$ cat src/rtl/dice_game_pkg.sv
// Shared types and helpers for the dice race game: color codes, the turn-scheduler
// state encoding and the color-to-move mapping.
package dice_game_pkg;

  localparam int unsigned POS_W   = 5;
  localparam int unsigned COLOR_W = 2;
  localparam int unsigned MOVE_W  = 3;

  localparam logic [COLOR_W-1:0] COLOR_NONE  = 2'b00;
  localparam logic [COLOR_W-1:0] COLOR_RED   = 2'b01;
  localparam logic [COLOR_W-1:0] COLOR_GREEN = 2'b10;
  localparam logic [COLOR_W-1:0] COLOR_BLUE  = 2'b11;

  typedef enum logic [2:0] {
    ST_IDLE       = 3'd0,
    ST_WAIT_WHITE = 3'd1,
    ST_WAIT_ROLL  = 3'd2,
    ST_MOVE       = 3'd3,
    ST_WAIT_CLEAR = 3'd4,
    ST_NEXT       = 3'd5,
    ST_DONE       = 3'd6
  } state_t;

  // Squares advanced for a color; the per-color amounts are supplied by the caller.
  function automatic logic [MOVE_W-1:0] color_to_move(
    input logic [COLOR_W-1:0] color,
    input logic [MOVE_W-1:0]  move_red,
    input logic [MOVE_W-1:0]  move_green,
    input logic [MOVE_W-1:0]  move_blue
  );
    logic [MOVE_W-1:0] amt;
    case (color)
      COLOR_RED:   amt = move_red;
      COLOR_GREEN: amt = move_green;
      COLOR_BLUE:  amt = move_blue;
      default:     amt = '0;
    endcase
    return amt;
  endfunction

endpackage

$ cat src/rtl/dice_turn_timer.sv
// Roll-wait timer: counts while enabled, flags expiry at LIMIT-1; LIMIT of 0 disables it.
module dice_turn_timer #(
  parameter logic [31:0] LIMIT = 32'd500_000_000
) (
  input  logic clk,
  input  logic reset,
  input  logic clear,
  input  logic enable,
  output logic expire_c
);

  logic [31:0] count;

  always_ff @(posedge clk or posedge reset) begin
    if (reset)                               count <= '0;
    else if (clear)                          count <= '0;
    else if (enable && (LIMIT != 32'd0))     count <= count + 32'd1;
  end

  assign expire_c = enable && (LIMIT != 32'd0) && (count == LIMIT - 32'd1);

endmodule

$ cat src/rtl/dice_turn_scheduler.sv
// Dice race turn sequencer: waits for a clear board, takes one roll, moves the
// current player, waits for the dice to be removed, then passes the turn.
module dice_turn_scheduler
  import dice_game_pkg::*;
#(
  parameter int unsigned NUM_PLAYERS    = 4,
  parameter int unsigned BOARD_LEN      = 20,
  parameter int unsigned MOVE_RED       = 1,
  parameter int unsigned MOVE_GREEN     = 2,
  parameter int unsigned MOVE_BLUE      = 3,
  parameter int unsigned TIMEOUT_CYCLES = 32'd500_000_000
) (
  input  logic                 clk,
  input  logic                 reset,
  input  logic                 start,
  input  logic [COLOR_W-1:0]   stable_color,
  input  logic                 result_ready,
  input  logic                 turn_end,
  input  logic                 current_state_white,
  output logic [1:0]           cur_player,
  output logic [4*POS_W-1:0]   positions,
  output logic                 move_valid,
  output logic [MOVE_W-1:0]    move_amount,
  output logic                 turn_timeout,
  output logic                 game_over,
  output logic [1:0]           winner,
  output logic [2:0]           state_dbg
);

  localparam int unsigned POSV_W = 4 * POS_W;

  state_t               state, state_n;
  logic [1:0]           cur_player_n, winner_n;
  logic [POSV_W-1:0]    positions_n;
  logic                 move_valid_n, turn_timeout_n, game_over_n;
  logic [MOVE_W-1:0]    move_amount_n;
  logic                 timer_en_c, timer_expire_c;
  logic [POS_W-1:0]     cur_pos_c, sat_pos_c;
  logic [POS_W:0]       sum_c;

  assign timer_en_c = (state == ST_WAIT_ROLL);

  dice_turn_timer #(.LIMIT(32'(TIMEOUT_CYCLES))) u_timer (
    .clk      (clk),
    .reset    (reset),
    .clear    (!timer_en_c),
    .enable   (timer_en_c),
    .expire_c (timer_expire_c)
  );

  // Saturating 6-bit add of the current player's position and the latched roll.
  assign cur_pos_c = positions[int'(cur_player)*POS_W +: POS_W];
  assign sum_c     = 6'(cur_pos_c) + 6'(move_amount);
  assign sat_pos_c = (sum_c >= 6'(BOARD_LEN)) ? 5'(BOARD_LEN) : sum_c[POS_W-1:0];

  always_ff @(posedge clk or posedge reset) begin
    if (reset) begin
      state        <= ST_IDLE;
      cur_player   <= '0;
      positions    <= '0;
      move_valid   <= 1'b0;
      move_amount  <= '0;
      turn_timeout <= 1'b0;
      game_over    <= 1'b0;
      winner       <= '0;
    end else begin
      state        <= state_n;
      cur_player   <= cur_player_n;
      positions    <= positions_n;
      move_valid   <= move_valid_n;
      move_amount  <= move_amount_n;
      turn_timeout <= turn_timeout_n;
      game_over    <= game_over_n;
      winner       <= winner_n;
    end
  end

  always_comb begin
    state_n        = state;
    cur_player_n   = cur_player;
    positions_n    = positions;
    move_valid_n   = 1'b0;
    move_amount_n  = move_amount;
    turn_timeout_n = 1'b0;
    game_over_n    = game_over;
    winner_n       = winner;
    case (state)
      ST_IDLE, ST_DONE: begin
        if (start) begin
          positions_n  = '0;
          cur_player_n = '0;
          winner_n     = '0;
          game_over_n  = 1'b0;
          state_n      = ST_WAIT_WHITE;
        end
      end
      ST_WAIT_WHITE: begin
        if (current_state_white) state_n = ST_WAIT_ROLL;
      end
      // A valid roll takes priority over a coincident timeout.
      ST_WAIT_ROLL: begin
        if (result_ready && (stable_color != COLOR_NONE)) begin
          move_amount_n = color_to_move(stable_color, 3'(MOVE_RED), 3'(MOVE_GREEN), 3'(MOVE_BLUE));
          state_n       = ST_MOVE;
        end else if (timer_expire_c) begin
          turn_timeout_n = 1'b1;
          state_n        = ST_NEXT;
        end
      end
      ST_MOVE: begin
        positions_n[int'(cur_player)*POS_W +: POS_W] = sat_pos_c;
        move_valid_n = 1'b1;
        if (sat_pos_c == 5'(BOARD_LEN)) begin
          winner_n    = cur_player;
          game_over_n = 1'b1;
          state_n     = ST_DONE;
        end else begin
          state_n = ST_WAIT_CLEAR;
        end
      end
      ST_WAIT_CLEAR: begin
        if (turn_end) state_n = ST_NEXT;
      end
      ST_NEXT: begin
        cur_player_n = (cur_player == 2'(NUM_PLAYERS - 1)) ? 2'd0 : cur_player + 2'd1;
        state_n      = ST_WAIT_WHITE;
      end
      default: state_n = ST_IDLE;
    endcase
  end

  assign state_dbg = state;

endmodule

$ cat config.mk
export PLATFORM = asap7
export DESIGN_NAME = dice_turn_scheduler
export DESIGN_NICKNAME = d
export VERILOG_FILES = /design/src/rtl/dice_game_pkg.sv /design/src/rtl/dice_turn_timer.sv /design/src/rtl/dice_turn_scheduler.sv
export SDC_FILE = /design/constraint.sdc
export NUM_CORES = 1
export LEC_CHECK = 0
export BUFFER_PORTS_ARGS = -buffer_cell BUFx3_ASAP7_75t_R
export CAP_MARGIN = 15
export CORE_MARGIN = 1
export CORE_UTILIZATION = 64
export CORNER = BC
export CTS_BUF_LIST = BUFx4_ASAP7_75t_R BUFx8_ASAP7_75t_R BUFx16f_ASAP7_75t_R
export CTS_CLUSTER_DIAMETER = 40
export CTS_CLUSTER_SIZE = 30
export DETAILED_ROUTE_END_ITERATION = 10
export GPL_TIMING_DRIVEN = 0
export PLACE_DENSITY_LB_ADDON = 0.05
export RECOVER_POWER = 50
export SYNTH_ARGS = -nofsm -noshare
export SYNTH_HDL_FRONTEND = slang
export SYNTH_SLANG_ARGS = --single-unit
$ cat constraint.sdc
# times in ps, capacitances in fF
create_clock -name clk -period 630 [get_ports clk]
set_clock_uncertainty 15 [all_clocks]
set_input_delay 0 -clock clk [delete_from_list [all_inputs] [get_ports clk]]
set_output_delay 0 -clock clk [all_outputs]
set_load 1 [all_outputs]
$ cat asap7_excerpts/config.mk
# From asap7/config.mk (excerpt)
# The design's config.mk overrides what is set with ?=.
export DONT_USE_CELLS          = *x1p*_ASAP7* *xp*_ASAP7*
export DONT_USE_CELLS          += SDF* ICG*
export PLACE_DENSITY ?= 0.60
export MIN_ROUTING_LAYER       ?= M2
export MIN_CLK_ROUTING_LAYER   ?= M4
export MAX_ROUTING_LAYER       ?= M7
$ cat asap7_excerpts/tech.lef
# From asap7/lef/asap7_tech_1x_201209.lef (excerpt)
LAYER M1
  TYPE ROUTING ;
  DIRECTION VERTICAL ;
  PITCH 0.036 ;
  WIDTH 0.018 ;
END M1
LAYER M2
  TYPE ROUTING ;
  DIRECTION HORIZONTAL ;
  WIDTH 0.018 ;
  PITCH 0.045 0.036 ;
END M2
LAYER M3
  TYPE ROUTING ;
  DIRECTION VERTICAL ;
  PITCH 0.036 ;
  WIDTH 0.018 ;
END M3
LAYER M4
  TYPE ROUTING ;
  DIRECTION HORIZONTAL ;
  PITCH 0.048 ;
  WIDTH 0.024 ;
END M4
LAYER M5
  TYPE ROUTING ;
  DIRECTION VERTICAL ;
  PITCH 0.048 ;
  WIDTH 0.024 ;
END M5
LAYER M6
  TYPE ROUTING ;
  DIRECTION HORIZONTAL ;
  PITCH 0.064 ;
  WIDTH 0.032 ;
END M6
LAYER M7
  TYPE ROUTING ;
  DIRECTION VERTICAL ;
  PITCH 0.064 ;
  WIDTH 0.032 ;
  TYPE ROUTING ;
  DIRECTION VERTICAL ;
END M7
# From asap7/lef/asap7sc7p5t_28_R_1x_220121a.lef (excerpt)
SITE asap7sc7p5t
  CLASS CORE ;
  SIZE 0.054 BY 0.270 ;
END asap7sc7p5t
$ cat asap7_excerpts/setRC.tcl
# From asap7/setRC.tcl (excerpt)
# kohm/um and fF/um, for estimates until the routed wires are extracted.
set_layer_rc -layer M2 -resistance 4.62311E-02 -capacitance 1.84542E-01
set_layer_rc -layer M3 -resistance 3.63251E-02 -capacitance 1.53955E-01
set_layer_rc -layer M4 -resistance 2.03083E-02 -capacitance 1.89434E-01
set_layer_rc -layer M5 -resistance 1.93005E-02 -capacitance 1.71593E-01
set_layer_rc -layer M6 -resistance 1.18619E-02 -capacitance 1.76146E-01
set_layer_rc -layer M7 -resistance 1.25311E-02 -capacitance 1.47030E-01
set_wire_rc -signal -resistance 3.23151E-02 -capacitance 1.73323E-01
set_wire_rc -clock -resistance 5.13971E-02 -capacitance 1.44549E-01
$ cat asap7_excerpts/cells.lib
/* Parts of the Liberty data used for synthesis and timing (excerpt, values as in the source).
   Cells: for some kinds of gate, the type with the most instances after synthesis of run 1. It also
   covers part of the worst setup path after layout of run 1. Delay tables are given for some arcs
   of that path. The other tables are samples, cut to their first index points. All files have the
   units and conditions of the first. Everything else is left out. */
/* asap7/lib/NLDM/asap7sc7p5t_INVBUF_RVT_FF_nldm_220122.lib.gz */
library (asap7sc7p5t_INVBUF_RVT_FF_nldm_211120) {
  delay_model : table_lookup;
  capacitive_load_unit (1,ff);
  leakage_power_unit : "1pW";
  time_unit : "1ps";
  voltage_unit : "1V";
  nom_temperature : 0;
  nom_voltage : 0.77;
  operating_conditions (PVT_0P77V_0C) {
    process : 1;
    temperature : 0;
    voltage : 0.77;
  }
  cell (INVx1_ASAP7_75t_R) {
    area : 0.04374;
    leakage_power () {
      value : 32.6162;
    }
    pin (Y) {
      direction : output;
      function : "!A";
    }
    pin (A) {
      direction : input;
      capacitance : 0.683716;
    }
  }
}
/* asap7/lib/NLDM/asap7sc7p5t_OA_RVT_FF_nldm_211120.lib.gz */
library (asap7sc7p5t_OA_RVT_FF_nldm_211120) {
  power_lut_template (power_template_7x7_x1) {
    variable_1 : input_transition_time;
    variable_2 : total_output_net_capacitance;
  }
  cell (OAI21x1_ASAP7_75t_R) {
    area : 0.11664;
    leakage_power () {
      value : 91.5746;
    }
    pin (Y) {
      direction : output;
      function : "(!A1 * !A2) + (!B)";
      internal_power () {
        related_pin : "B";
        when : "(!A1 * A2)";
        rise_power (power_template_7x7_x1) {
          index_1 ("5, 10, 20");
          index_2 ("0.72, 1.44");
          values ( \
            "0.448331, 0.457", \
            "0.437945, 0.443176", \
            "0.438069, 0.442039" \
          );
        }
      }
    }
    pin (A1) {
      direction : input;
      capacitance : 1.23921;
    }
    pin (A2) {
      direction : input;
      capacitance : 1.07892;
    }
    pin (B) {
      direction : input;
      capacitance : 1.37889;
    }
  }
}
/* asap7/lib/NLDM/asap7sc7p5t_SIMPLE_RVT_FF_nldm_211120.lib.gz */
library (asap7sc7p5t_SIMPLE_RVT_FF_nldm_250407) {
  lu_table_template (delay_template_7x7) {
    variable_1 : input_net_transition;
    variable_2 : total_output_net_capacitance;
  }
  cell (NAND2x1_ASAP7_75t_R) {
    area : 0.08748;
    cell_leakage_power : 73.0228;
    leakage_power () {
      value : 73.0228;
    }
    pin (Y) {
      direction : output;
      function : "(!A) + (!B)";
    }
    pin (A) {
      direction : input;
      capacitance : 1.07898;
    }
    pin (B) {
      direction : input;
      capacitance : 1.08055;
    }
  }
  cell (OR2x2_ASAP7_75t_R) {
    area : 0.08748;
    pin (Y) {
      direction : output;
      function : "(A) + (B)";
      timing () {
        related_pin : "B";
        timing_sense : positive_unate;
        timing_type : combinational;
        cell_rise (delay_template_7x7) {
          index_1 ("5, 10, 20, 40, 80, 160, 320");
          index_2 ("1.44, 2.88, 5.76, 11.52, 23.04, 46.08, 92.16");
          values ( \
            "13.5232, 15.8733, 20.0137, 27.7897, 43.0677, 73.4896, 134.273", \
            "15.043, 17.3886, 21.5341, 29.3215, 44.5975, 75.0388, 135.819", \
            "17.8193, 20.1622, 24.3099, 32.0981, 47.3896, 77.8063, 138.588", \
            "21.6832, 24.0893, 28.3038, 36.1642, 51.4196, 81.8846, 142.66", \
            "26.7702, 29.2902, 33.576, 41.4152, 56.7025, 87.1543, 147.935", \
            "33.2783, 36.071, 40.5396, 48.4281, 63.6392, 94.0728, 154.962", \
            "41.3801, 44.5787, 49.4787, 57.5926, 72.8219, 103.213, 164.019" \
          );
        }
      }
    }
    pin (A) {
      direction : input;
      capacitance : 0.574119;
    }
    pin (B) {
      direction : input;
      capacitance : 0.572042;
    }
  }
}
/* asap7/lib/NLDM/asap7sc7p5t_SEQ_RVT_FF_nldm_220123.lib */
library (asap7sc7p5t_SEQ_RVT_FF_nldm_220123) {
  lu_table_template (delay_template_7x7) {
    variable_1 : input_net_transition;
    variable_2 : total_output_net_capacitance;
  }
  power_lut_template (passive_power_template_7x1) {
    variable_1 : input_transition_time;
  }
  cell (DFFASRHQNx1_ASAP7_75t_R) {
    area : 0.37908;
    leakage_power () {
      value : 190.671;
    }
    pin (QN) {
      direction : output;
      function : "IQN";
      timing () {
        related_pin : "CLK";
        timing_sense : non_unate;
        timing_type : rising_edge;
        cell_rise (delay_template_7x7) {
          index_1 ("5, 10, 20, 40, 80, 160, 320");
          index_2 ("0.72, 1.44, 2.88, 5.76, 11.52, 23.04, 46.08");
          values ( \
            "36.9439, 40.4758, 46.3054, 55.9834, 72.4464, 103.23, 163.707", \
            "38.459, 42.001, 47.8334, 57.5094, 74.0094, 104.727, 165.441", \
            "41.1668, 44.7092, 50.5411, 60.2201, 76.7139, 107.432, 168.159", \
            "45.1073, 48.6359, 54.4694, 64.1477, 80.6348, 111.372, 172.001", \
            "50.24, 53.786, 59.6159, 69.2883, 85.7843, 116.456, 177.253", \
            "56.9003, 60.432, 66.263, 75.9417, 92.3965, 123.158, 183.723", \
            "64.9872, 68.507, 74.3301, 83.9773, 100.474, 131.281, 191.669" \
          );
        }
      }
    }
    pin (CLK) {
      direction : input;
      capacitance : 0.503152;
      internal_power () {
        when : "(!D * !RESETN * !SETN * !QN)";
        rise_power (passive_power_template_7x1) {
          index_1 ("5, 10");
          values ( \
            "0.3345, 0.32966" \
          );
        }
      }
    }
    pin (D) {
      direction : input;
      capacitance : 0.623429;
    }
    pin (RESETN) {
      direction : input;
      capacitance : 0.802909;
    }
    pin (SETN) {
      direction : input;
      capacitance : 1.16446;
    }
    ff (IQN,IQNN) {
      clear : "!SETN";
      clocked_on : "CLK";
      next_state : "!D";
      preset : "!RESETN";
    }
  }
}
# --- Word-level counts from Yosys, hierarchy flattened ---
# Index checks and enable logic that the tools add are counted.
totals:
  reg_bits: 65
  out_inout_bits: 33
classes:
  n_addsub: 4
  n_mul: 1
  order_cmp: 1
  n_eq_ne: 17
  shift: 3
  muxes: 25
  reduce_logical: 12
ops:
  columns: ["cell", "count"]
  rows:
  - ["case mux 20 bit (2 select lines)", 1]
  - ["negation 5 -> 34 bit", 1]
  - ["variable shift 5 x 34 -> 20 bit, first input constant", 1]
  - ["variable part select 5 x 34 -> 20 bit", 1]
  - ["adder 32 x 1 -> 32 bit, second input constant", 1]
  - ["equality test 32 x 29 -> 1 bit, second input constant", 1]
  - ["2-to-1 mux 32 bit", 1]
  - ["bitwise mux 20 bit", 1]
  - ["2-to-1 mux 20 bit", 1]
  - ["variable part select 20 x 6 -> 5 bit", 1]
  - ["case mux 3 bit (6 select lines)", 1]
  - ["2-to-1 mux 3 bit", 5]
  - ["equality test 3 bit, second input constant", 3]
  - ["2-to-1 mux 2 bit", 4]
  - ["inequality test 2 bit, second input constant", 4]
  - ["case mux 2 bit (2 select lines)", 2]
  - ["adder 5 x 3 -> 6 bit", 1]
  - ["equality test 2 bit, second input constant", 3]
  - ["equality test 3 x 2 -> 1 bit, second input constant", 2]
  - [">= comparator 6 x 5 -> 1 bit, second input constant", 1]
  - ["2-to-1 mux 1 bit", 6]
  - ["case mux 2 bit (3 select lines)", 1]
  - ["AND reduction 2 bit", 3]
  - ["nonzero test 2 bit", 3]
  - ["other kinds (13)", 14]

# --- Longest topological paths before layout ---
# Gate-level depths: netlist of run 1.
logic_depth:
  word_depth: 8
  mapped_depth: 11

# --- By module ---
# A second synthesis of run 1 with hierarchy kept.
unflattened:
  hier_cells: 385
  area_unflattened_um2: 55.564
modules_own_cells:
  columns: ["mod", "n_inst", "cells_each", "area_each_um2"]
  rows:
  - ["dice_turn_scheduler", 1, 220, 29.889]
  - ["dice_turn_timer", 1, 165, 25.675]

# --- Worst setup path before layout of run 1 ---
# No wires, ideal clock.
synth_timing:
  kind: "reg-to-reg"
  start: "register cur_player[1]"
  end: "register winner[0]"
  arrival_time_ps: 261.8
  required_time_ps: 600.3
  setup_slack_ps: 338.5
  path_stages_with_launch: 12
  cell_sequence: "DFFASRHQNx1 BUFx2 BUFx2 NAND2x1 OA211x2 NOR2x1 OR2x2 FAx1 OR5x1 NAND2x1 OR2x2 OA21x2"
synth_via:
  elab_chain_len: 8
synth_rtl:
  columns: ["item", "line", "rtl"]
  rows:
  - ["from (decl)", "dice_turn_scheduler.sv:20", "output logic [1:0] cur_player,"]
  - ["from (signal assigned)", "dice_turn_scheduler.sv:68", "cur_player <= cur_player_n;"]
  - ["multiplier 2 x 3 -> 5 bit *", "dice_turn_scheduler.sv:52", "assign cur_pos_c = positions[int'(cur_player)*POS_W +: POS_W];"]
  - ["variable part select 20 x 6 -> 5 bit *", "dice_turn_scheduler.sv:52", null]
  - ["adder 5 x 3 -> 6 bit *", "dice_turn_scheduler.sv:53", "assign sum_c = 6'(cur_pos_c) + 6'(move_amount);"]
  - [">= comparator 6 x 5 -> 1 bit", "dice_turn_scheduler.sv:54", "assign sat_pos_c = (sum_c >= 6'(BOARD_LEN)) ? 5'(BOARD_LEN) : sum_c[POS_W-1:0];"]
  - ["2-to-1 mux 5 bit *", "dice_turn_scheduler.sv:54", null]
  - ["equality test 5 bit *", "dice_turn_scheduler.sv:113", "if (sat_pos_c == 5'(BOARD_LEN)) begin"]
  - ["inequality test 2 bit (no source line) *", null, null]
  - ["AND reduction 3 bit (no source line) *", null, null]
  - ["to (signal assigned)", "dice_turn_scheduler.sv:74", "winner <= winner_n;"]
  - ["to (decl)", "dice_turn_scheduler.sv:26", "output logic [1:0] winner,"]
# Every way passes the cells marked *; elsewhere a longest branch is shown, timed or not.
# A chain may end at the register's enable or synchronous reset.

# --- Final worst setup path of run 1 ---
layout_timing:
  start: "register cur_player[1]"
  end: "register positions[16]"
layout_via:
  elab_chain_len: 8
  elab_cells_between_ends: 10
  classes_between: "2 x add/sub; 1 x mul; 1 x order compare; 3 x shift; 3 x mux"
layout_rtl:
  columns: ["item", "line", "rtl"]
  rows:
  - ["multiplier 2 x 3 -> 5 bit *", "dice_turn_scheduler.sv:52, dice_turn_scheduler.sv:111", null]
  - ["variable part select 20 x 6 -> 5 bit", "dice_turn_scheduler.sv:52", null]
  - ["adder 5 x 3 -> 6 bit", "dice_turn_scheduler.sv:53", null]
  - [">= comparator 6 x 5 -> 1 bit", "dice_turn_scheduler.sv:54", null]
  - ["2-to-1 mux 5 bit", "dice_turn_scheduler.sv:54", null]
  - ["variable part select 5 x 34 -> 20 bit", "dice_turn_scheduler.sv:111", "positions_n[int'(cur_player)*POS_W +: POS_W] = sat_pos_c;"]
  - ["bitwise mux 20 bit *", "dice_turn_scheduler.sv:111", null]
  - ["case mux 20 bit (2 select lines) *", "dice_turn_scheduler.sv:87", "case (state)"]
  - ["to (signal assigned)", "dice_turn_scheduler.sv:69", "positions <= positions_n;"]
  - ["to (decl)", "dice_turn_scheduler.sv:21", "output logic [4*POS_W-1:0] positions,"]
# Marks and branches as above.

# --- The excerpt's cells in the synthesized netlist of run 1 ---
synth_cells_by_type:
  columns: ["cell_type", "count", "area_um2"]
  rows:
  - ["DFFASRHQNx1", 64, 24.261]
  - ["INVx1", 39, 1.706]
  - ["OAI21x1", 33, 3.849]
  - ["NAND2x1", 26, 2.274]
  - ["OR2x2", 10, 0.875]
  - ["other types (32)", 186, 18.998]
  - ["total", 358, 51.963]

# --- Worst setup path after layout of run 1, arc by arc ---
# With extracted wires. A load is pins plus wire; the timer also models wire resistance, so a delay can differ from the table's value at that load.
layout_path_start:
  kind: "reg-to-reg"
  launch_clock_arrival_ps: 45.2
layout_path_arcs:
  columns: ["cell_type", "arc", "edges", "input_wire_delay_ps", "input_slew_ps", "fanout", "load_fF", "arc_delay_ps"]
  rows:
  - ["DFFASRHQNx1", "CLK -> QN", "rise -> rise", 0.0, 16.5, 1, 0.65, 39.9]
  - ["BUFx2", "A -> Y", "rise -> rise", 0.0, 12.6, 7, 8.12, 23.9]
  - ["BUFx2", "A -> Y", "rise -> rise", 1.3, 28.9, 10, 9.01, 29.1]
  - ["NAND2x1", "B -> Y", "rise -> fall", 1.2, 31.5, 1, 0.64, 8.1]
  - ["OA211x2", "B -> Y", "fall -> fall", 0.1, 10.5, 1, 1.25, 26.9]
  - ["NOR2x1", "B -> Y", "fall -> rise", 0.1, 10.6, 2, 1.96, 11.0]
  - ["OR2x2", "B -> Y", "rise -> rise", 0.1, 15.5, 1, 1.72, 17.0]
  - ["FAx1", "CI -> CON", "rise -> fall", 0.1, 8.8, 3, 3.23, 22.4]
  - ["OR5x1", "A -> Y", "fall -> fall", 0.4, 40.8, 1, 1.16, 35.4]
  - ["NAND2x1", "B -> Y", "fall -> rise", 0.1, 14.0, 7, 7.99, 28.0]
  - ["AND2x2", "B -> Y", "rise -> rise", 1.3, 55.9, 4, 3.01, 26.7]
  - ["OA21x2", "A1 -> Y", "rise -> rise", 0.3, 14.2, 1, 0.73, 17.2]
layout_path_end:
  arrival_time_ps: 335.8
  required_time_ps: 646.5
  setup_slack_ps: 310.7

==> results.toml, run 1 <==
[status]
status = "finished, final reports clean"

[synthesis]
syn_avg_cell_area_um2 = 0.1451
synth_area_leaders = "DFFASRHQNx1, OAI21x1, OA21x2"
synth_largest_area_cell = "DFFASRHQNx1"
synthCells = 358
ys_seq_area_frac = 0.4669
yosys_warnings = 1
ys_ff_latch = 64
yosys_most_used_dff = "DFFASRHQNx1"
synth.top_cell.area_share = 0.4669
netlist_area_um2 = 51.96
synth.distinct_cells = 37
async_flop_share = 1.000

[setup_path]
critPathLaunchType = "register"
r2r_cells = 11
crit_path_end_kind = "register"
critical_path_class = "reg2reg"
arrival_ps = 336
critPathLaunch = "cur_player[1]$_DFFE_PP0P_"
reg2reg_to = "positions[16]$_DFFE_PP0P_"
cp-endpoint = "positions[16]$_DFFE_PP0P_"
r2r_slack_ps = 311
r2r-start = "cur_player[1]$_DFFE_PP0P_"
critPathMaxFanout = 10
cp.required_ps = 646

[timing]
maxSlewViolCount = 0
fin_crit_sh = 0.5069
layout_min_cycle_time_ps = 319.3
tightest_slew_ps = 113.2
finalHoldViolCount = 0
worst_slack_ps = 310.7
setup_viol_count_final = 0
final.setup.tns_ps = 0
clock.fmax_ghz = 3.131
rsz0062_at_grt = "false"
hold_ws_ps = 2.006
relSlewSlack = 0.6464

[routing]
wire_per_inst_um = 1.705
wirelength_um = 970
via_count = 3799
drt_iter0_drc = 74
viasPerCell = 6.677
firstDrtPassIters = 4
ant_nets = 0
drc_errors = 0

[placed_design]
gp_congestion = 0.5536
portBuffers = 39
dp_hpwl_um = 687.4
post-place-ws_ps = 316.3
dp_cells = 527

[power]
switching_share = 0.4138
vdd_drop_max_mv = 3.429
p_switching_mw = 0.2744
leakage_nw = 30.88
p_seq_frac = 0.270
p_per_area_nw_per_um2 = 10480
p_comb_frac = 0.578
clockPowerShare = 0.152
p_int_mw = 0.3888

[clock_tree]
cts_buffers = 9
cts_tree = "built"
htree_levels = 3
cts_setup_buffers = 0
clkSinkCount = 64
max-clock-path-buffers = 2
worstSkewPairLatency_ps = 46
cts_resized = 0
clock-root-buffer = "BUFx4"
clk_pin_slew_ps = 17

[hold_path]
min_path_type = "in2reg"

[layout]
layout.nets = 508
syn_to_final_growth_pct = 21.80
final_cells = 569
fill_cells = 411
antennaDiodeCount = 0
drive_gt1_frac = 0.3897
fin_util = 0.7924

[floorplanning]
die_area_um2 = 121.2
die_h_um = 11.01
core_area_um2 = 79.87
start_util = 0.6506
ios = 41
std_cell_rows = 33
dieWidth_um = 11.01

[global_routing]
grt_usage = 0.1012
overflow = 0
grt_max_degree = 34
grt_pass1_wl_um = 1621
grt_pass1_vias = 3498

[job]
cap_violations = 0
==> critical path: stages, from the launching register on <==
cell and delay, ps:
DFFASRHQNx1 40, BUFx2 24, BUFx2 29, NAND2x1 8, OA211x2 27, NOR2x1 11, OR2x2 17, FAx1 22
OR5x1 35, NAND2x1 28, AND2x2 27, OA21x2 17
==> cell type report <==
type / instances / area, um^2 / area share
multi-input cells: 232 / 24.26 / 0.3833
tie cells: 65 / 2.843 / 0.04492
inverters: 39 / 1.706 / 0.02695
well taps: 66 / 1.925 / 0.03041
repair buffers: 67 / 5.205 / 0.08224
plain buffers: 21 / 1.648 / 0.02603
clock inverters: 4 / 0.2479 / 0.003916
flip-flops and latches: 64 / 24.26 / 0.3833
clock buffers: 11 / 1.196 / 0.01889
==> layout by cell type (no fill, tap or decap), drive strengths merged, types with 2 or more instances in the layout <==
cell and count:
AND2 16, AND3 24, AND5 3, AO21 10, AOI21 2, AOI22 2, BUF 99, DFFASRHQN 64
INV 43, NAND2 26, NOR2 7, NOR3 2, OA21 32, OA211 13, OAI21 33, OAI22 2
OR2 12, OR3 22, OR4 9, OR5 3, TIEHI 64, XNOR2 3, XOR2 6
==> sequential cells by signal, indices dropped and copies added (netlist names) <==
signal,cells
positions,20
u_timer.count,32
move_amount,2
state_dbg,3
turn_timeout,1
winner,2
cur_player,2
game_over,1
move_valid,1
==> routing by layer <==
layer,routed length [um],up-vias,track usage,part of all wire
M1,-,1434,-,-
M2,329,2082,0.2121,0.34
M3,525,249,0.2260,0.54
M4,88,34,0.02148,0.091
M5,27,0,0.03125,0.028
M6,0,0,0,0
M7,0,-,0,0
==> worst min path at each step <==
stage / startpoint / endpoint / slack (ps) / cells past startpoint
after global placement: stable_color[1] / move_amount[1]$_DFFE_PP0P_ / 2 / 2
after detailed placement: stable_color[1] / move_amount[1]$_DFFE_PP0P_ / 2 / 2
after floorplan: current_state_white / state_dbg[1]$_DFFE_PP0P_ / -11 / 2
after global routing: turn_end / state_dbg[0]$_DFFE_PP0P_ / 1 / 6
final: turn_end / state_dbg[0]$_DFFE_PP0P_ / 2 / 6
after CTS: reset / u_timer.count[9]$_DFF_PP0_ / 0.2 / 7
==> synthesized netlist by cell type (3+ instances only) <==
| cell type | number |
|---|---|
| OA211x2 | 13 |
| OR4x2 | 3 |
| XOR2x2 | 6 |
| AND3x1 | 22 |
| OAI21x1 | 33 |
| OR3x1 | 18 |
| NAND2x1 | 26 |
| OR4x1 | 6 |
| AND5x1 | 3 |
| AND2x2 | 15 |
| XNOR2x2 | 3 |
| OA21x2 | 32 |
| BUFx2 | 19 |
| NOR2x1 | 7 |
| AO21x1 | 10 |
| DFFASRHQNx1 | 64 |
| INVx1 | 39 |
| OR2x2 | 10 |
| OR5x1 | 3 |
==> power by group through the flow <==
stage	clock (mW)	sequential (mW)	combinational [mW]
after floorplan	0	0.179	0.297
after global placement	0	0.181	0.368
after detailed placement	0	0.182	0.373
after CTS	0.102	0.179	0.388
after global routing	0.106	0.181	0.400
final	0.101	0.179	0.383
==> stage by stage <==
| step | power (mW) | area (um^2) |
|---|---|---|
| 6_report | 0.6632 | 63.29 |
| 5_1_grt | 0.6873 | 63.29 |
| 4_1_cts | 0.6685 | 63.80 |
| 3_5_place_dp | 0.5548 | 60.39 |
| 3_3_place_gp | 0.5499 | 60.06 |
| 2_1_floorplan | 0.4765 | 54.72 |
==> cells by family (layout without fill, tap and decap cells) <==
family,Yosys count,in the layout,synth area share
DFF,64,64,0.4669
other,2,65,0.001684
buffers and inverters,60,142,0.06453
adders and majority gates,1,1,0.003928
xor gates and xnor gates,9,9,0.02778
and+or+nand+nor,125,125,0.2253
AOI/OAI and AO/OA,97,97,0.2099
==> timing repair <==
item / in CTS / in global routing
hold endpoints to repair: 42 / 0
setup endpoints to repair: 0 / 0
hold buffers: 27 / 0
(Power assumes the default switching activity.)
==> run 2: changes to the inputs <==
--- a/config.mk
+++ b/config.mk
@@ -8,7 +8,7 @@
 export BUFFER_PORTS_ARGS = -buffer_cell BUFx3_ASAP7_75t_R
 export CAP_MARGIN = 15
 export CORE_MARGIN = 1
-export CORE_UTILIZATION = 64
+export CORE_UTILIZATION = 59
 export CORNER = BC
 export CTS_BUF_LIST = BUFx4_ASAP7_75t_R BUFx8_ASAP7_75t_R BUFx16f_ASAP7_75t_R
 export CTS_CLUSTER_DIAMETER = 40
==> constraint.sdc (replaced) <==
# times in ps, capacitances in fF
create_clock -name clk -period 310 [get_ports clk]
set_clock_uncertainty 15 [all_clocks]
set_input_delay 0 -clock clk [delete_from_list [all_inputs] [get_ports clk]]
set_output_delay 0 -clock clk [all_outputs]
set_load 1 [all_outputs]
==> results.toml, run 2 (same netlist as run 1, synthesis figures left out) <==
[placed_design]
dp_hpwl_um = 673.7
post-place-ws_ps = -6.214
gp_congestion = 0.5562
portBuffers = 39
dp_cells = 529

[timing]
hold_ws_ps = 1.696
fin_crit_sh = 0.9723
finalHoldViolCount = 0
maxSlewViolCount = 0
rsz0062_at_grt = "false"
relSlewSlack = 0.5970
setup_viol_count_final = 0
layout_min_cycle_time_ps = 301.4
clock.fmax_ghz = 3.318
final.setup.tns_ps = 0
tightest_slew_ps = 129.0
worst_slack_ps = 8.590

[routing]
m2_length_um = 318
ant_nets = 0
routed-wl-m4_um = 100
via_count = 3872
dr_wl_m3_um = 519
wirelength_um = 977
firstDrtPassIters = 3
drc_errors = 0
wire_per_inst_um = 1.693
viasPerCell = 6.711
drt_iter0_drc = 145

[global_routing]
grt_max_degree = 40
overflow = 0
grt_pass1_wl_um = 1609
grt_usage = 0.09829
grt_pass1_vias = 3590

[floorplanning]
start_util = 0.6059
dieWidth_um = 11.38
core_area_um2 = 85.76
die_area_um2 = 129.6
die_h_um = 11.38
std_cell_rows = 34
ios = 41

[setup_path]
max_stage_delay_ps = 40
critPathMaxFanout = 10
crit_path_end_kind = "register"
r2r-start = "cur_player[1]$_DFFE_PP0P_"
path_cells = "BUFx2 > BUFx3 > NAND2x1 > OA211x2 > NOR2x1 > OR2x2 > FAx1 > BUFx3 > OA21x2 > XNOR2x2 > NOR2x1 > OA21x2"
r2r_slack_ps = 9
crit_slowest_cell = "DFFASRHQNx1"
r2r_cells = 12
path_delay_family = "buffers and inverters"
cp.required_ps = 329
critPathLaunchType = "register"
critical_path_class = "reg2reg"
reg2reg_to = "positions[18]$_DFFE_PP0P_"
arrival_ps = 320
critPathBufInv = 3

[hold_path]
min_path_type = "in2reg"
hold_depth = 6
min_to = "state_dbg[0]$_DFFE_PP0P_"
worstHoldStart = "turn_end"

[clock_tree]
clkSinkCount = 64
clk_pin_slew_ps = 18
clock-root-buffer = "BUFx4"
max-clock-path-buffers = 2
cts_buffers = 9
worstSkewPairLatency_ps = 46
htree_levels = 3
cts_tree = "built"

[layout]
fill_cells = 437
antennaDiodeCount = 0
layout.nets = 513
final_cells = 577
drive_gt1_frac = 0.3988
syn_to_final_growth_pct = 23.54
fin_util = 0.7486
final_cell_mix = "DFFASRHQNx1, TIEHIx1, BUFx2, INVx1"
largest_reg_flops = 32
top_register = "u_timer.count"

[power]
leakage_nw = 31.84
p_per_area_nw_per_um2 = 21970
vdd_drop_max_mv = 6.825

[status]
status = "finished, final reports clean"

[job]
cap_violations = 0
## run 2: cell types whose count changed in the layout (fill, tap and decap cells not counted), sizes merged
| cell | change |
|---|---|
| BUF | +6 |
## run 2: worst min-delay path, stage by stage
cell and delay [ps]:
BUFx3 10, AO211x2 16, AO21x1 13, OA21x2 14, OA21x2 12, BUFx2 12
## run 2: timing repair
| item | in CTS | in global routing |
|---|---|---|
| hold buffers | 29 | 0 |
| gates cloned | 0 | 0 |
| hold endpoints to repair | 75 | 0 |
| setup buffers | 0 | 3 |
| pin swaps | 0 | 3 |
| endpoints found under the setup margin | 10 | 10 |
| gates resized for setup | 2 | 0 |
## run 2: per-layer routing
layer,global-route usage,share of wire
M2,0.2016,0.33
M3,0.2171,0.53
M4,0.02395,0.10
M5,0.03543,0.040
M6,0,0
M7,0,0
## run 2: how the worst max path moves through the flow
stage / startpoint / slack [ps] / endpoint / depth (start not counted)
floorplan: cur_player[1]$_DFFE_PP0P_ / 19 / winner[0]$_DFFE_PP0P_ / 11
global placement: cur_player[1]$_DFFE_PP0P_ / -4 / winner[0]$_DFFE_PP0P_ / 11
detailed placement: cur_player[1]$_DFFE_PP0P_ / -6 / winner[0]$_DFFE_PP0P_ / 11
CTS: cur_player[1]$_DFFE_PP0P_ / 2 / positions[6]$_DFFE_PP0P_ / 11
global route: cur_player[1]$_DFFE_PP0P_ / 0.7 / positions[8]$_DFFE_PP0P_ / 12
finish: cur_player[1]$_DFFE_PP0P_ / 9 / positions[18]$_DFFE_PP0P_ / 12
## run 2: stage by stage
step | instance area, um^2 | power (mW)
after floorplan | 54.72 | 0.9684
after global placement | 60.11 | 1.119
after detailed placement | 60.45 | 1.127
after CTS | 64.34 | 1.396
after global routing | 64.20 | 1.461
final | 64.20 | 1.411
## run 2: area by class of cell
class	instances	area [um^2]	area share
Buffer	21	1.662	0.02589
Clock buffer	12	1.371	0.02135
Clock inverter	4	0.3353	0.005224
Inverter	39	1.706	0.02657
Multi-Input combinational cell	232	24.32	0.3788
Sequential cell	64	24.26	0.3779
Tap cell	68	1.983	0.03089
Tie cell	65	2.843	0.04429
Timing Repair Buffer	72	5.715	0.08903
## run 2: where the power goes
group	total (mW)	switching (mW)	internal, mW	leakage (nW)
logic	0.816	0.404	0.412	23.9
clock network	0.232	0.119	0.113	1.31
registers	0.363	0.0547	0.308	6.62
total	1.41	0.577	0.834	31.8
==> run 3: changes to the inputs <==
--- a/config.mk
+++ b/config.mk
@@ -7,8 +7,10 @@
 export LEC_CHECK = 0
 export BUFFER_PORTS_ARGS = -buffer_cell BUFx3_ASAP7_75t_R
 export CAP_MARGIN = 15
+export CELL_PAD_IN_SITES_DETAIL_PLACEMENT = 0
+export CELL_PAD_IN_SITES_GLOBAL_PLACEMENT = 1
 export CORE_MARGIN = 1
-export CORE_UTILIZATION = 59
+export CORE_UTILIZATION = 48
 export CORNER = BC
 export CTS_BUF_LIST = BUFx4_ASAP7_75t_R BUFx8_ASAP7_75t_R BUFx16f_ASAP7_75t_R
 export CTS_CLUSTER_DIAMETER = 40
==> results.toml, run 3 (same netlist as run 1, synthesis figures left out) <==
[status]
status = "finished, final reports clean"

[power]
leakage_nw = 31.49
clockPowerShare = 0.152
p_comb_frac = 0.582
p_per_area_nw_per_um2 = 21260
switching_share = 0.4191
p_seq_frac = 0.266
p_switching_mw = 0.5712
vdd_drop_max_mv = 10.14
p_int_mw = 0.7915

[timing]
setup_viol_count_final = 0
finalHoldViolCount = 0
worst_slack_ps = 11.54
clock.fmax_ghz = 3.351
final.setup.tns_ps = 0
tightest_slew_ps = 128.2
relSlewSlack = 0.5995
layout_min_cycle_time_ps = 298.5
fin_crit_sh = 0.9628
rsz0062_at_grt = "false"
maxSlewViolCount = 0

[global_routing]
grt_pass1_vias = 3644
overflow = 0
grt_usage = 0.08438
grt_pass1_wl_um = 1655
grt_max_degree = 41

[setup_path]
arrival_ps = 316
crit_slowest_cell = "DFFASRHQNx1"
crit_path_end_kind = "register"
critPathLaunchType = "register"
max_stage_delay_ps = 42
path_cells = "BUFx3 > BUFx4f > NAND2x1 > OA211x2 > NOR2x1 > OR2x2 > FAx1 > OR5x1 > NAND2x2 > AND2x2 > OA21x2"
critical_path_class = "reg2reg"
critPathMaxFanout = 10
cp.required_ps = 328

[layout]
drive_gt1_frac = 0.3976
top_register = "u_timer.count"
regArea_um2 = 24.26
fill_cells = 617
final_cells = 584
largest_reg_flops = 32
layout.nets = 512
final_cell_mix = "DFFASRHQNx1, TIEHIx1, BUFx2, INVx1, OAI21x1"
multiInputGateArea_um2 = 24.32
antennaDiodeCount = 0
syn_to_final_growth_pct = 23.34

[clock_tree]
clk_pin_slew_ps = 17
cts_tree = "built"
clock-root-buffer = "BUFx4"
clkSinkCount = 64
htree_levels = 3
worstSkewPairLatency_ps = 47
cts_buffers = 9
max-clock-path-buffers = 2

[routing]
wirelength_um = 1011
viasPerCell = 6.396
ant_nets = 0
drc_errors = 0
firstDrtPassIters = 3
wire_per_inst_um = 1.731
drt_iter0_drc = 69
via_count = 3735

[floorplanning]
die_h_um = 12.40
die_area_um2 = 153.9
dieWidth_um = 12.40
ios = 41
start_util = 0.4885
std_cell_rows = 38
core_area_um2 = 106.4

[placed_design]
dp_cells = 537
gp_congestion = 0.5285
post-place-ws_ps = -9.660
dp_hpwl_um = 693.2
portBuffers = 39

[job]
cap_violations = 0

[hold_path]
min_path_type = "in2reg"
## run 3: cell types whose count changed in the layout (fill, tap and decap cells not counted)
| cell | delta |
|---|---|
| BUFx3 | -3 |
| INVx4 | +1 |
| INVx5 | -1 |
| INVx2 | +3 |
| INVx3 | -1 |
| BUFx8 | -2 |
| BUFx4f | +1 |
| BUFx2 | +1 |
## run 3: stage by stage
step                utilization  power, mW  hold WS, ps  cell area, um^2
floorplan                     -     0.9684       -11.01            54.72
global placement         0.5673      1.127        1.486            60.35
detailed placement       0.5705      1.131        1.421            60.68
CTS                      0.6061      1.377      0.06921            64.47
global route             0.6025      1.421       0.2778            64.09
finish                   0.6025      1.363       0.7403            64.09
## run 3: path summary, 6_finish.rpt
kind,startpoint,end,slack (ps),cells after the start
min reg2reg,game_over$_DFFE_PP0P_,game_over$_DFFE_PP0P_,24,1
max in group asynchronous,reset,turn_timeout$_DFF_PP0_,212,8
max,cur_player[1]$_DFFE_PP0P_,positions[16]$_DFFE_PP0P_,12,11
max reg2reg,cur_player[1]$_DFFE_PP0P_,positions[16]$_DFFE_PP0P_,12,11
min,turn_end,state_dbg[0]$_DFFE_PP0P_,0.7,6
min in group asynchronous,reset,positions[12]$_DFFE_PP0P_,24,8
## run 3: per-layer routing
metal / wire [um] / global-route usage
M7: 0 / 0
M6: 0 / 0
M5: 32 / 0.02613
M4: 69 / 0.02237
M3: 536 / 0.1844
M2: 373 / 0.1785
## run 3: layout make-up
cell class / instances / area share
Buffer: 21 / 0.02662
Clock buffer: 10 / 0.01592
Clock inverter: 6 / 0.006597
Inverter: 39 / 0.02662
Multi-Input combinational cell: 232 / 0.3794
Sequential cell: 64 / 0.3785
Tap cell: 76 / 0.03458
Tie cell: 65 / 0.04436
Timing Repair Buffer: 71 / 0.08735
## run 3: repair_timing
item,CTS,global route
setup buffers,1,0
gates cloned,0,0
endpoints found under the setup margin,14,11
pin swaps,2,2
hold buffers,30,0
resized for setup,2,2
hold endpoints to repair,75,0
## run 3: power groups by stage
stage / Clock [mW] / Combinational, mW / Sequential [mW]
2_1_floorplan: 0 / 0.604 / 0.364
3_3_place_gp: 0 / 0.757 / 0.369
3_5_place_dp: 0 / 0.762 / 0.370
4_1_cts: 0.209 / 0.804 / 0.363
5_1_grt: 0.219 / 0.836 / 0.366
6_report: 0.207 / 0.794 / 0.362
## run 3: critical path, delay by kind of cell (launching register included)
family / cells / cell delay, ps
AOI/OAI and AO/OA: 2 / 43
adders and majority gates: 1 / 23
buffers and inverters: 2 / 41
DFF: 1 / 42
and+or+nand+nor: 6 / 115
